<file path="src/rtl/instruction_issuer_pkg.sv">
// Shared widths, state encodings and payload type for the instruction issuer.
package instruction_issuer_pkg;

  localparam int unsigned INSTRUCTION_WIDTH  = 32;
  localparam int unsigned ISSUER_STATE_WIDTH = 2;
  localparam int unsigned COUNT_WIDTH        = 16;

  localparam logic [ISSUER_STATE_WIDTH-1:0] ST_IDLE      = 2'd0;
  localparam logic [ISSUER_STATE_WIDTH-1:0] ST_ISSUE     = 2'd1;
  localparam logic [ISSUER_STATE_WIDTH-1:0] ST_WAIT_ACK  = 2'd2;
  localparam logic [ISSUER_STATE_WIDTH-1:0] ST_WAIT_DONE = 2'd3;

  typedef logic [INSTRUCTION_WIDTH-1:0] instr_t;

endpackage

</file>
<file path="src/rtl/instruction_fifo.sv">
// Instruction word FIFO; pointers carry a wrap bit so full/empty come from a pointer compare.
module instruction_fifo
  import instruction_issuer_pkg::*;
#(
  parameter int unsigned DEPTH = 8
) (
  input  logic   clk,
  input  logic   reset,
  input  logic   push,
  input  logic   pop,
  input  logic   flush,
  input  instr_t dataIn,
  output instr_t dataOut,
  output logic   empty,
  output logic   full
);

  localparam int unsigned AW = $clog2(DEPTH);
  localparam int unsigned PW = AW + 1;

  logic [PW-1:0] r_wr_ptr;
  logic [PW-1:0] r_rd_ptr;
  instr_t        r_mem [DEPTH];
  logic          w_push;
  logic          w_pop;

  // Flush dominates any same-cycle push or pop.
  assign w_push = push && !full && !flush;
  assign w_pop  = pop && !empty && !flush;

  always_ff @(posedge clk or negedge reset) begin
    if (!reset) begin
      r_wr_ptr <= '0;
      r_rd_ptr <= '0;
    end else if (flush) begin
      r_wr_ptr <= '0;
      r_rd_ptr <= '0;
    end else begin
      if (w_push) r_wr_ptr <= r_wr_ptr + PW'(1);
      if (w_pop)  r_rd_ptr <= r_rd_ptr + PW'(1);
    end
  end

  always_ff @(posedge clk) begin
    if (w_push) r_mem[r_wr_ptr[AW-1:0]] <= dataIn;
  end

  assign dataOut = r_mem[r_rd_ptr[AW-1:0]];
  assign empty   = (r_wr_ptr == r_rd_ptr);
  assign full    = (r_wr_ptr[AW] != r_rd_ptr[AW]) &&
                   (r_wr_ptr[AW-1:0] == r_rd_ptr[AW-1:0]);

endmodule

</file>
<file path="src/rtl/instruction_issuer.sv">
// Pops queued instruction words and hands them to the core with a start pulse,
// waiting for busy to rise and fall; counts completions and flags a silent core.
module instruction_issuer
  import instruction_issuer_pkg::*;
#(
  parameter int unsigned DEPTH       = 8,
  parameter int unsigned ACK_TIMEOUT = 4
) (
  input  logic                   clk,
  input  logic                   reset,
  input  logic                   enable,
  input  logic                   flush,
  input  logic                   wrValid,
  input  logic [31:0]            wrData,
  output logic                   wrReady,
  input  logic                   coreBusy,
  output logic [31:0]            instructionOut,
  output logic                   start,
  output logic                   empty,
  output logic                   full,
  output logic [15:0]            issuedCount,
  output logic                   timeoutError,
  output logic                   idle
);

  localparam int unsigned TW = $clog2(ACK_TIMEOUT + 1);

  logic [ISSUER_STATE_WIDTH-1:0] r_state;
  logic [ISSUER_STATE_WIDTH-1:0] w_next_state;
  logic [TW-1:0]                 r_timer;
  instr_t                        r_instr;
  logic [COUNT_WIDTH-1:0]        r_count;
  logic                          r_timeout_err;
  logic                          w_pop;
  logic                          w_timeout;
  logic                          w_done;
  logic                          w_empty;
  logic                          w_full;
  instr_t                        w_head;

  instruction_fifo #(
    .DEPTH (DEPTH)
  ) u_fifo (
    .clk     (clk),
    .reset   (reset),
    .push    (wrValid),
    .pop     (w_pop),
    .flush   (flush),
    .dataIn  (wrData),
    .dataOut (w_head),
    .empty   (w_empty),
    .full    (w_full)
  );

  always_ff @(posedge clk or negedge reset) begin
    if (!reset) r_state <= ST_IDLE;
    else        r_state <= w_next_state;
  end

  always_comb begin
    w_next_state = r_state;
    w_pop        = 1'b0;
    w_timeout    = 1'b0;
    w_done       = 1'b0;
    case (r_state)
      ST_IDLE: begin
        if (enable && !w_empty && !coreBusy && !flush) begin
          w_next_state = ST_ISSUE;
          w_pop        = 1'b1;
        end
      end
      ST_ISSUE: w_next_state = ST_WAIT_ACK;
      ST_WAIT_ACK: begin
        // An acknowledge on the last allowed cycle still counts.
        if (coreBusy) begin
          w_next_state = ST_WAIT_DONE;
        end else if (r_timer == TW'(ACK_TIMEOUT - 1)) begin
          w_next_state = ST_IDLE;
          w_timeout    = 1'b1;
        end
      end
      ST_WAIT_DONE: begin
        if (!coreBusy) begin
          w_next_state = ST_IDLE;
          w_done       = 1'b1;
        end
      end
      default: w_next_state = ST_IDLE;
    endcase
  end

  always_ff @(posedge clk or negedge reset) begin
    if (!reset)                      r_timer <= '0;
    else if (r_state == ST_WAIT_ACK) r_timer <= r_timer + TW'(1);
    else                             r_timer <= '0;
  end

  // Datapath: held instruction, completion counter, sticky timeout flag.
  always_ff @(posedge clk or negedge reset) begin
    if (!reset) begin
      r_instr       <= '0;
      r_count       <= '0;
      r_timeout_err <= 1'b0;
    end else begin
      if (w_pop)  r_instr <= w_head;
      if (w_done) r_count <= r_count + COUNT_WIDTH'(1);
      if (flush)          r_timeout_err <= 1'b0;
      else if (w_timeout) r_timeout_err <= 1'b1;
    end
  end

  assign instructionOut = r_instr;
  assign start          = (r_state == ST_ISSUE);
  assign idle           = (r_state == ST_IDLE);
  assign empty          = w_empty;
  assign full           = w_full;
  assign wrReady        = !w_full;
  assign issuedCount    = r_count;
  assign timeoutError   = r_timeout_err;

endmodule

</file>
<file path="config.mk">
export PLATFORM = ihp-sg13g2
export DESIGN_NAME = instruction_issuer
export DESIGN_NICKNAME = d
export VERILOG_FILES = /design/src/rtl/instruction_issuer_pkg.sv /design/src/rtl/instruction_fifo.sv /design/src/rtl/instruction_issuer.sv
export SDC_FILE = /design/constraint.sdc
export NUM_CORES = 1
export LEC_CHECK = 0
export BUFFER_PORTS_ARGS = -buffer_cell sg13g2_buf_1
export CORE_UTILIZATION = 50
export DETAILED_ROUTE_END_ITERATION = 8
export GPL_TIMING_DRIVEN = 0
export PLACE_DENSITY = 0.7
export SLEW_MARGIN = 20
export SYNTH_ARGS = -nofsm -noshare
export SYNTH_HDL_FRONTEND = slang
export SYNTH_SLANG_ARGS = --single-unit
</file>
<file path="constraint.sdc">
create_clock -name clk -period 4.3 [get_ports clk]
set_clock_uncertainty 0.2 [all_clocks]
set_input_delay 1.075 -clock clk [delete_from_list [all_inputs] [get_ports clk]]
set_output_delay 1.075 -clock clk [all_outputs]
set_load 0.05 [all_outputs]
</file>
==> qor.yml, run 1 <==
reg2reg_depth: 13
ys_types: 31
grt_pass1_wl_mm: 66.8
drive_gt1_frac: 0.0831
layout_setup_ws_ns: 1.46
preCtsSetupSlack_ns: 1.56
powerDensity_nw_per_um2: 261
final_nets: 1374
totalNegativeSetupSlack_ns: 0
cts_root_buf: "buf_8"
dp_hpwl_mm: 32.6
grt_usage: 0.0824
die_width_um: 266
tightest_slew_ns: 0.485
cts_made_buffers: 49
die_area_um2: 70900
synth_seq_cells: 318
ioPinCount: 92
crit_start: "u_fifo.r_rd_ptr[2]$_DFFE_PN0P_"
finalCritPeriodShare: 0.661
critPathCaptureType: "output pin"
rr_endpoint: "u_fifo.r_mem[7][13]$_DFFE_PP_"
grt_use_metal2: 0.192
p_leak_nw: 1550
clk_pin_slew_ns: 0.03
wl_metal4_um: 283
rrSetupSlack_ns: 1.91
busiest_layer: "Metal2"
endpoint: "wrReady"
core_area_um2: 52400
rsz0062_at_grt: "false"
antenna_cells: 0
grt-ovfl-total: 0
hold_slack_ns: 0.0860
drcViolationCount: 0
drt_iter0_drc: 253
synth.avg_cell_area_um2: 29.2
irDropWorstVdd_mv: 4.42
cp_data_arrival_time_ns: 1.57
required_ns: 3.02
reg2reg_from: "u_fifo.r_rd_ptr[2]$_DFFE_PN0P_"
critical_path.max_fanout: 8
grt_use_metal4: 0
seq_area_um2: 15600
dr.pass1.iters: 4
netlist_top_cells_count: "mux2_1 (324), dfrbpq_1 (318), mux4_1 (64)"
wirelength_mm: 44.2
synth_most_common_cell: "mux2_1"
finalSetupViolCount: 0
dp.cells: 1285
synth_area_leaders: "dfrbpq_1 (58%), mux2_1 (22%), mux4_1 (9.1%), buf_16 (2.4%), buf_8 (1.9%)"
slew_violations: 0
io_buffers: 56
finalNonFillerCells: 1335
yosysTopAreaCell: "dfrbpq_1"
synthFlopType: "dfrbpq_1"
clkSinkCount: 318
cts_resized: 0
synthesis.area_um2: 26800
cts_hold_buffers: 0
grt_max_degree: 9
routed-wl-metal3_mm: 20.8
final_util: 0.601
cts_setup_buffers: 0
criticalPathCategory: "register to output pin"
power_mw: 8.22
cts.htree.levels: 3
vias: 7887
drv_cap: 0
crit_path_start_kind: "register"
area_growth_pct: 17.6
ant_nets: 0
insertion_delay_ns: 0.31
hold_viol_final: 0
synthCells: 916
yosysSeqAreaShare: 0.582
use_metal3: 0.142
placed_area_um2: 29400
status: "complete, no violations"
wl_metal2_mm: 23.1
drv_fanout: 0
avgViaCountPerCell: 5.91
synth_warnings: 1
dieHeight_um: 266
post-route-cell-area_um2: 31500
slew_headroom: 0.807
nFillCells: 2441
multi_input_area_um2: 9460
holdCritPathClass: "register to register"
place_congestion: 0.466
synth_top_area_share: 0.582
cts_tree: "built"
clock_tree.buffer_depth: 3
taps: 0
initial_core_util: 0.511
wl_per_cell_um: 33.1
layout_min_cycle_time_ns: 2.84
max_freq_mhz: 352
rows: 60
grt_pass1_vias: 8882
antenna_found_initial: 0
## final cells by class
cell class	instances	area share
Timing Repair Buffer	114	0.0263
Sequential cell	318	0.495
Clock inverter	1	0.000231
Clock buffer	49	0.0644
Multi-Input combinational cell	494	0.301
Tie cell	256	0.0590
Inverter	4	0.00110
Buffer	99	0.0534
## power breakdown
group / switching (mW) / internal (mW) / total [mW]
clock network: 0.836 / 1.50 / 2.34
logic: 0.556 / 0.479 / 1.04
registers: 0.171 / 4.68 / 4.85
## kinds of logic (layout without fill, tap and decap cells)
| kind of cell | count (synthesis) | after routing | share of synthesized area |
|---|---|---|---|
| multiplexers | 388 | 388 | 0.311 |
| flip-flops | 318 | 318 | 0.582 |
| buffers and inverters | 103 | 267 | 0.0641 |
| AND/OR/NAND/NOR | 75 | 75 | 0.0275 |
| XOR/XNOR | 22 | 22 | 0.0119 |
| AO/OA/AOI/OAI | 9 | 9 | 0.00319 |
| other | 1 | 256 | 0.000271 |
## per-layer routing
metal,share of wire,vias up
Metal3,0.47,38
Metal2,0.52,3616
Metal4,0.0064,0
Metal1,-,4233
Metal5,0,-
## cells in the final DEF, fill, tap and decap left out, drive strengths merged
cell,synthesis,layout
inv,4,5
and2,2,2
xor2,6,6
nand2,9,9
or3,1,1
dfrbpq,318,318
and4,3,3
xnor2,16,16
tiehi,1,256
a21oi,3,3
mux2,324,324
nor2,14,14
nor4,2,2
nand2b,4,4
and3,3,3
a21o,1,1
o21ai,5,5
nand3,9,9
mux4,64,64
nand3b,4,4
buf,99,262
nor3,6,6
nor2b,8,8
nand4,10,10
## worst min path at each step
stage                                      from                          end  depth (start not counted)
floorplan                  r_timer[0]$_DFF_PN0_         r_timer[0]$_DFF_PN0_                          1
global placement    issuedCount[15]$_DFFE_PN0P_  issuedCount[15]$_DFFE_PN0P_                          1
detailed placement  issuedCount[12]$_DFFE_PN0P_  issuedCount[12]$_DFFE_PN0P_                          1
CTS                 issuedCount[12]$_DFFE_PN0P_  issuedCount[12]$_DFFE_PN0P_                          1
global route        issuedCount[12]$_DFFE_PN0P_  issuedCount[12]$_DFFE_PN0P_                          1
finish               issuedCount[4]$_DFFE_PN0P_   issuedCount[4]$_DFFE_PN0P_                          1
## critical path: stages, from the launching register on
cell and delay [ns]:
dfrbpq_1 0.21, buf_16 0.09, buf_1 0.22, xnor2_1 0.16, and4_1 0.21, buf_8 0.09, inv_8 0.03, buf_16 0.06
buf_1 0.19
## flip-flops by register name, indices dropped and copies added, names as in the netlist
name	count
u_fifo.r_wr_ptr	4
timeoutError	1
r_state	2
u_fifo.r_rd_ptr	4
r_timer	3
u_fifo.r_mem	256
issuedCount	16
instructionOut	32
(Power assumes the default switching activity.)
==> inputs of run 2 (changes only) <==
--- a/config.mk
+++ b/config.mk
@@ -9,7 +9,7 @@
 export CORE_UTILIZATION = 50
 export DETAILED_ROUTE_END_ITERATION = 8
 export GPL_TIMING_DRIVEN = 0
-export PLACE_DENSITY = 0.7
+export PLACE_DENSITY = 0.73
 export SLEW_MARGIN = 20
 export SYNTH_ARGS = -nofsm -noshare
 export SYNTH_HDL_FRONTEND = slang
==> constraint.sdc (replaced) <==
create_clock -name clk -period 2.3 [get_ports clk]
set_clock_uncertainty 0.2 [all_clocks]
set_input_delay 0.575 -clock clk [delete_from_list [all_inputs] [get_ports clk]]
set_output_delay 0.575 -clock clk [all_outputs]
set_load 0.05 [all_outputs]
==> run 2 against run 1 <==
Non-clock buffer count unchanged. Global-route usage rose by 0.15 points. Total power rose by 87%. Worst setup slack worse by 1.4 ns. Sequential power increased by 87%. Via count increased by 0.58%. Utilization about the same. Design area barely moved. Clock-buffer cell count did not move. Routed wire length rose by 1.9%. Cell count did not move. Largest cell class unchanged. Largest power group unchanged.
==> qor.yml, run 2 (same netlist as run 1, synthesis figures left out) <==
clk_pin_slew_ns: 0.03  # about the same
required_ns: 2.28  # -0.74 ns
rows: 60  # unchanged
placed_area_um2: 29400  # unchanged
antenna_cells: 0  # unchanged
drcViolationCount: 0  # unchanged
grt_pass1_wl_mm: 67.8  # +1.6%
clkSinkCount: 318  # unchanged
cts_hold_buffers: 0  # unchanged
nFillCells: 2446  # +0.20%
grt_usage: 0.0839  # +0.00149
irDropWorstVdd_mv: 7.37  # +67%
vias: 7933  # +0.58%
initial_core_util: 0.511  # unchanged
dp_hpwl_mm: 33.2  # +1.8%
avgViaCountPerCell: 5.94  # +0.58%
cp_data_arrival_time_ns: 2.18  # +0.61 ns
crit_start: "u_fifo.r_rd_ptr[2]$_DFFE_PN0P_"
critical_path.max_fanout: 8  # unchanged
reg2reg_from: "u_fifo.r_rd_ptr[2]$_DFFE_PN0P_"
max_freq_mhz: 454
final_nets: 1374  # unchanged
hold_slack_ns: 0.0860  # -0.0000397 ns
die_width_um: 266  # unchanged
criticalPathCategory: "register to register"
holdCritPathClass: "register to register"
finalCritPeriodShare: 0.958
insertion_delay_ns: 0.30  # about the same
critPathCaptureType: "register"
finalSetupViolCount: 0  # unchanged
area_growth_pct: 17.7  # about the same
cts_setup_buffers: 0  # unchanged
grt_max_degree: 9  # unchanged
taps: 0  # unchanged
status: "complete, no violations"
cts_made_buffers: 49  # unchanged
cts_tree: "built"
largest_reg_flops: 256  # unchanged
grt-ovfl-total: 0  # unchanged
ant_nets: 0  # unchanged
drive_gt1_frac: 0.0921  # +0.00899
layout_min_cycle_time_ns: 2.20
die_area_um2: 70900  # unchanged
ioPinCount: 92  # unchanged
drv_cap: 0  # unchanged
tightest_slew_ns: 0.499  # +0.0135 ns
finalNonFillerCells: 1335  # unchanged
drv_fanout: 0  # unchanged
min_from: "issuedCount[15]$_DFFE_PN0P_"
cts_root_buf: "buf_8"
cts.htree.levels: 3  # unchanged
final_common_cell: "mux2_1"
dr.pass1.iters: 4  # unchanged
p_leak_nw: 1550  # about the same
totalNegativeSetupSlack_ns: 0  # unchanged
core_area_um2: 52400  # unchanged
powerDensity_nw_per_um2: 488  # +87%
slew_violations: 0  # unchanged
hold_viol_final: 0  # unchanged
multi_input_area_um2: 9460  # unchanged
power_mw: 15.4  # +87%
place_congestion: 0.473  # +1.5%
wirelength_mm: 45.1  # +1.9%
layout_common_cells: "mux2_1 (324), dfrbpq_1 (318), tiehi (256)"
post-route-cell-area_um2: 31500  # about the same
clock_tree.buffer_depth: 3  # unchanged
wl_per_cell_um: 33.8  # +1.9%
crit_path_start_kind: "register"
grt_pass1_vias: 8964  # +0.92%
rrSetupSlack_ns: 0.1  # -1.81 ns
rsz0062_at_grt: "false"
dp.cells: 1285  # unchanged
seq_area_um2: 15600  # unchanged
slew_headroom: 0.801  # -0.00539
dieHeight_um: 266  # unchanged
io_buffers: 56  # unchanged
antenna_found_initial: 0  # unchanged
drt_iter0_drc: 334  # +32%
[run 2: cell types whose count changed in the layout (fill, tap and decap cells not counted)]
cell / delta
buf_1: -12
buf_2: +12
[run 2: final timing paths]
path | to | cells after the start
worst max-delay path | u_fifo.r_mem[0][5]$_DFFE_PP_ | 13
worst min-delay path | issuedCount[15]$_DFFE_PN0P_ | 1
worst max register to register | u_fifo.r_mem[0][5]$_DFFE_PP_ | 13
worst min register to register | issuedCount[15]$_DFFE_PN0P_ | 1
max in group asynchronous | issuedCount[0]$_DFFE_PN0P_ | 5
min in group asynchronous | instructionOut[30]$_DFFE_PN0P_ | 2
[run 2: layout make-up]
cell class | instances | share of cell area
multi-input combinational | 494 | 0.300
tie | 256 | 0.0590
clock inverter | 1 | 0.000230
buffer | 99 | 0.0534
timing repair buffer | 114 | 0.0270
inverter | 4 | 0.00109
clock buffer | 49 | 0.0644
sequential | 318 | 0.495
[run 2: per-layer routing]
metal   routed length, µm  track usage  vias up  share of wire
Metal5                  0            0        -              0
Metal4                396     0.000547        0         0.0088
Metal3              20700        0.140       38           0.46
Metal2              24000        0.201     3656           0.53
Metal1                  -            -     4239              -
[run 2: report_power, final]
group	switching, mW	internal [mW]
Sequential	0.314	8.75
Combinational	1.05	0.897
Clock	1.56	2.81
[run 2: through the flow]
step                utilization  setup slack, ns
global route              0.601          0.00108
finish                    0.601           0.0973
detailed placement        0.562          -0.0282
CTS                       0.601           0.0105
global placement          0.554           -0.526
floorplan                     -            0.596
[run 2: timing repair]
action	in CTS	in global routing
setup endpoints to repair	109	44
pin swaps	0	0
gates resized for setup	1	11
gates cloned	0	0
[run 2: worst max-delay path: stages, from the launching register on]
cell and delay, ns:
dfrbpq_1 0.20, buf_16 0.09, buf_2 0.14, xnor2_1 0.13
and4_1 0.12, buf_8 0.09, inv_8 0.03, buf_16 0.06
buf_1 0.15, and3_2 0.19, buf_8 0.10, buf_16 0.08
buf_1 0.27, mux2_1 0.23
==> inputs of run 3 (changes only) <==
--- a/config.mk
+++ b/config.mk
@@ -5,6 +5,7 @@
 export SDC_FILE = /design/constraint.sdc
 export NUM_CORES = 1
 export LEC_CHECK = 0
+export ABC_AREA = 1
 export BUFFER_PORTS_ARGS = -buffer_cell sg13g2_buf_1
 export CORE_UTILIZATION = 50
 export DETAILED_ROUTE_END_ITERATION = 8
==> run 3 against run 2 <==
Non-clock buffer count rose by 90. Hold slack got worse by 0.0076 ns. Sequential power down 2.3%. Total power is 3.8% lower. First-iteration DRC count increased to 2.9 times the previous value. Critical path type unchanged. Largest cell class unchanged.
==> qor.yml, run 3 <==
cp_data_arrival_time_ns: 2.17  # about the same
layout_min_cycle_time_ns: 2.18  # -0.0187 ns
yosysTopAreaCell: "dfrbpq_1"
cts_root_buf: "buf_8"
wl_metal2_mm: 30.9  # +29%
die_area_um2: 68700  # -3.2%
p_leak_nw: 1390  # -10%
dp.cells: 1878  # +46%
synth_seq_cells: 318  # unchanged
synth_top_area_share: 0.604  # +0.0222
grt_max_degree: 9  # unchanged
yosysSeqAreaShare: 0.604  # +0.0222
drv_fanout: 0  # unchanged
use_metal3: 0.205  # +0.0654
clkSinkCount: 318  # unchanged
seq_area_um2: 15600  # unchanged
synth_most_common_cell: "dfrbpq_1"
dieHeight_um: 262  # -1.6%
hold_slack_ns: 0.0784  # -0.00755 ns
antenna_cells: 0  # unchanged
insertion_delay_ns: 0.31  # about the same
synth.avg_cell_area_um2: 18.1  # -38%
drt_iter0_drc: 976  # +190%
multi_input_area_um2: 8710  # -7.9%
drive_gt1_frac: 0.0820  # -0.0102
cts_tree: "built"
wl_metal4_mm: 5.21  # +1200%
slowest_delay_ns: 0.33  # +0.06 ns
wirelength_mm: 66.4  # +47%
dp_hpwl_mm: 50.1  # +51%
taps: 0  # unchanged
critical_path.max_fanout: 8  # unchanged
largest_reg_flops: 256  # unchanged
grt_use_metal2: 0.296  # +0.0953
die_width_um: 262  # -1.6%
irDropWorstVdd_mv: 18.4  # +150%
slew_headroom: 0.822  # +0.0204
nFillCells: 2546  # +4.1%
routed-wl-metal3_mm: 30.2  # +46%
wl_per_cell_um: 34.5  # +2.1%
ys_types: 28  # -9.7%
powerDensity_nw_per_um2: 475  # -2.8%
clock_tree.buffer_depth: 3  # unchanged
ioPinCount: 92  # unchanged
dr.pass1.iters: 5  # +1
ant_nets: 0  # unchanged
holdCritPathClass: "register to register"
switching_share: 0.196  # +0.00549
power_mw: 14.8  # -3.8%
synthesis.area_um2: 25800  # -3.7%
finalNonFillerCells: 1928  # +44%
synthFlopType: "dfrbpq_1"
grt_use_metal4: 0.00955  # +0.00900
drcViolationCount: 0  # unchanged
area_growth_pct: 21.0
totalNegativeSetupSlack_ns: 0  # unchanged
drv_cap: 0  # unchanged
clk_pin_slew_ns: 0.03  # about the same
initial_core_util: 0.510  # -0.000858
clock_power_share: 0.297  # +0.013
crit_top_cell: "buf_1"
internal-power_mw: 11.9  # -4.4%
busiest_layer: "Metal2"
synthCells: 1424  # +55%
place_congestion: 0.461  # -2.5%
cts_setup_buffers: 0  # unchanged
p_sw_mw: 2.90  # -1.0%
netlist_top_cells_count: "dfrbpq_1 (318), nand2_1 (284), o21ai_1 (279)"
hold_viol_final: 0  # unchanged
grt_pass1_vias: 12000  # +34%
grt_usage: 0.125  # +0.0416
combPwrFrac: 0.105  # -0.021
cts_made_buffers: 49  # unchanged
criticalPathCategory: "register to register"
core_area_um2: 50500  # -3.5%
final_nets: 1967  # +43%
avgViaCountPerCell: 6.26  # +5.3%
vias: 12100  # +52%
antenna_found_initial: 1  # +1
critPathCaptureType: "register"
tightest_slew_ns: 0.447  # -0.0512 ns
crit_chain: "buf_2 -> inv_1 -> buf_2 -> nor2_1 -> buf_1 -> buf_1 -> buf_1 -> a21oi_1 -> a221oi_1 -> a21o_1"
finalCritPeriodShare: 0.950  # -0.00812
io_buffers: 90  # +61%
synth_warnings: 1  # unchanged
rows: 59  # -1.7%
cts.htree.levels: 3  # unchanged
required_ns: 2.29  # about the same
final_common_cell: "dfrbpq_1"
grt-ovfl-total: 0  # unchanged
layout_common_cells: "dfrbpq_1 (318), nand2_1 (284), o21ai_1 (279)"
slew_violations: 0  # unchanged
cp_slowest_cell: "buf_1"
synth_area_leaders: "dfrbpq_1 (60%), o21ai_1 (9.8%), nand2_1 (8.0%), mux2_1 (3.4%), a221oi_1 (2.8%)"
finalSetupViolCount: 0  # unchanged
grt_pass1_wl_mm: 95.7  # +41%
max_freq_mhz: 458  # +0.86%
crit_path_start_kind: "register"
sequentialPowerShare: 0.598  # +0.009
status: "complete, no violations"
run 3: cell types whose count changed after synthesis, moves of 21 or more:
cell / change
a21oi_1: +38
a221oi_1: +50
a22oi_1: +32
buf_2: +23
buf_4: +21
buf_8: -21
inv_1: +77
mux2_1: -275
mux4_1: -64
nand2_1: +275
nand2b_1: +49
nand3_1: +26
o21ai_1: +274
run 3: area by class of cell:
cell class,instances,share of cell area
plain buffers,104,0.0332
clock buffers,49,0.0650
clock inverters,1,0.000233
inverters,81,0.0142
multi-input cells,920,0.279
flip-flops and latches,318,0.500
tie cells,256,0.0596
repair buffers,199,0.0487
run 3: per-stage QoR:
step | utilization | setup slack [ns] | area [µm²]
2_1_floorplan | - | 0.199 | 27600
3_3_place_gp | 0.560 | -0.433 | 28300
3_5_place_dp | 0.575 | -0.301 | 29100
4_1_cts | 0.616 | 0.0203 | 31100
5_1_grt | 0.617 | -0.0140 | 31200
6_report | 0.617 | 0.116 | 31200
run 3: logic make-up after synthesis:
logic type,Yosys count,share of synthesized area
AOI/OAI and AO/OA,416,0.161
xor gates and xnor gates,13,0.00732
buffers and inverters,185,0.0573
DFF,318,0.604
muxes,49,0.0345
other,1,0.000282
and+or+nand+nor,442,0.135
run 3: final timing paths:
path / slack (ns) / from / cells after the start / end
setup / recovery: 0.12 / u_fifo.r_rd_ptr[1]$_DFFE_PN0P_ / 10 / instructionOut[12]$_DFFE_PN0P_
hold / removal: 0.08 / issuedCount[15]$_DFFE_PN0P_ / 1 / issuedCount[15]$_DFFE_PN0P_
setup reg to reg: 0.12 / u_fifo.r_rd_ptr[1]$_DFFE_PN0P_ / 10 / instructionOut[12]$_DFFE_PN0P_
hold reg to reg: 0.08 / issuedCount[15]$_DFFE_PN0P_ / 1 / issuedCount[15]$_DFFE_PN0P_
max in group asynchronous: 0.25 / reset / 7 / issuedCount[14]$_DFFE_PN0P_
min in group asynchronous: 0.49 / reset / 2 / instructionOut[8]$_DFFE_PN0P_
run 3: worst max-delay path, delay by kind of cell (launching register included):
| family | cells | cell delay (ns) |
|---|---|---|
| AOI/OAI and AO/OA | 3 | 0.55 |
| buffers and inverters | 6 | 1.05 |
| and+or+nand+nor | 1 | 0.08 |
| DFF | 1 | 0.17 |
run 3: per-layer routing:
metal / part of all wire / vias up
Metal1: - / 5871
Metal2: 0.46 / 5634
Metal3: 0.45 / 550
Metal4: 0.078 / 10
Metal5: 0.0018 / -
run 3: timing repair:
item	in CTS	in global routing
endpoints found under the setup margin	50	123
gates resized for setup	9	27
pin swaps	0	0
hold buffers	0	0
run 3: power by group through the flow:
stage	combinational, mW	sequential (mW)	clock (mW)
after detailed placement	1.54	8.90	0
after global routing	1.71	8.90	4.57
final	1.56	8.85	4.39
after CTS	1.55	8.84	4.38
after floorplan	0.770	9.20	0
after global placement	1.49	8.88	0
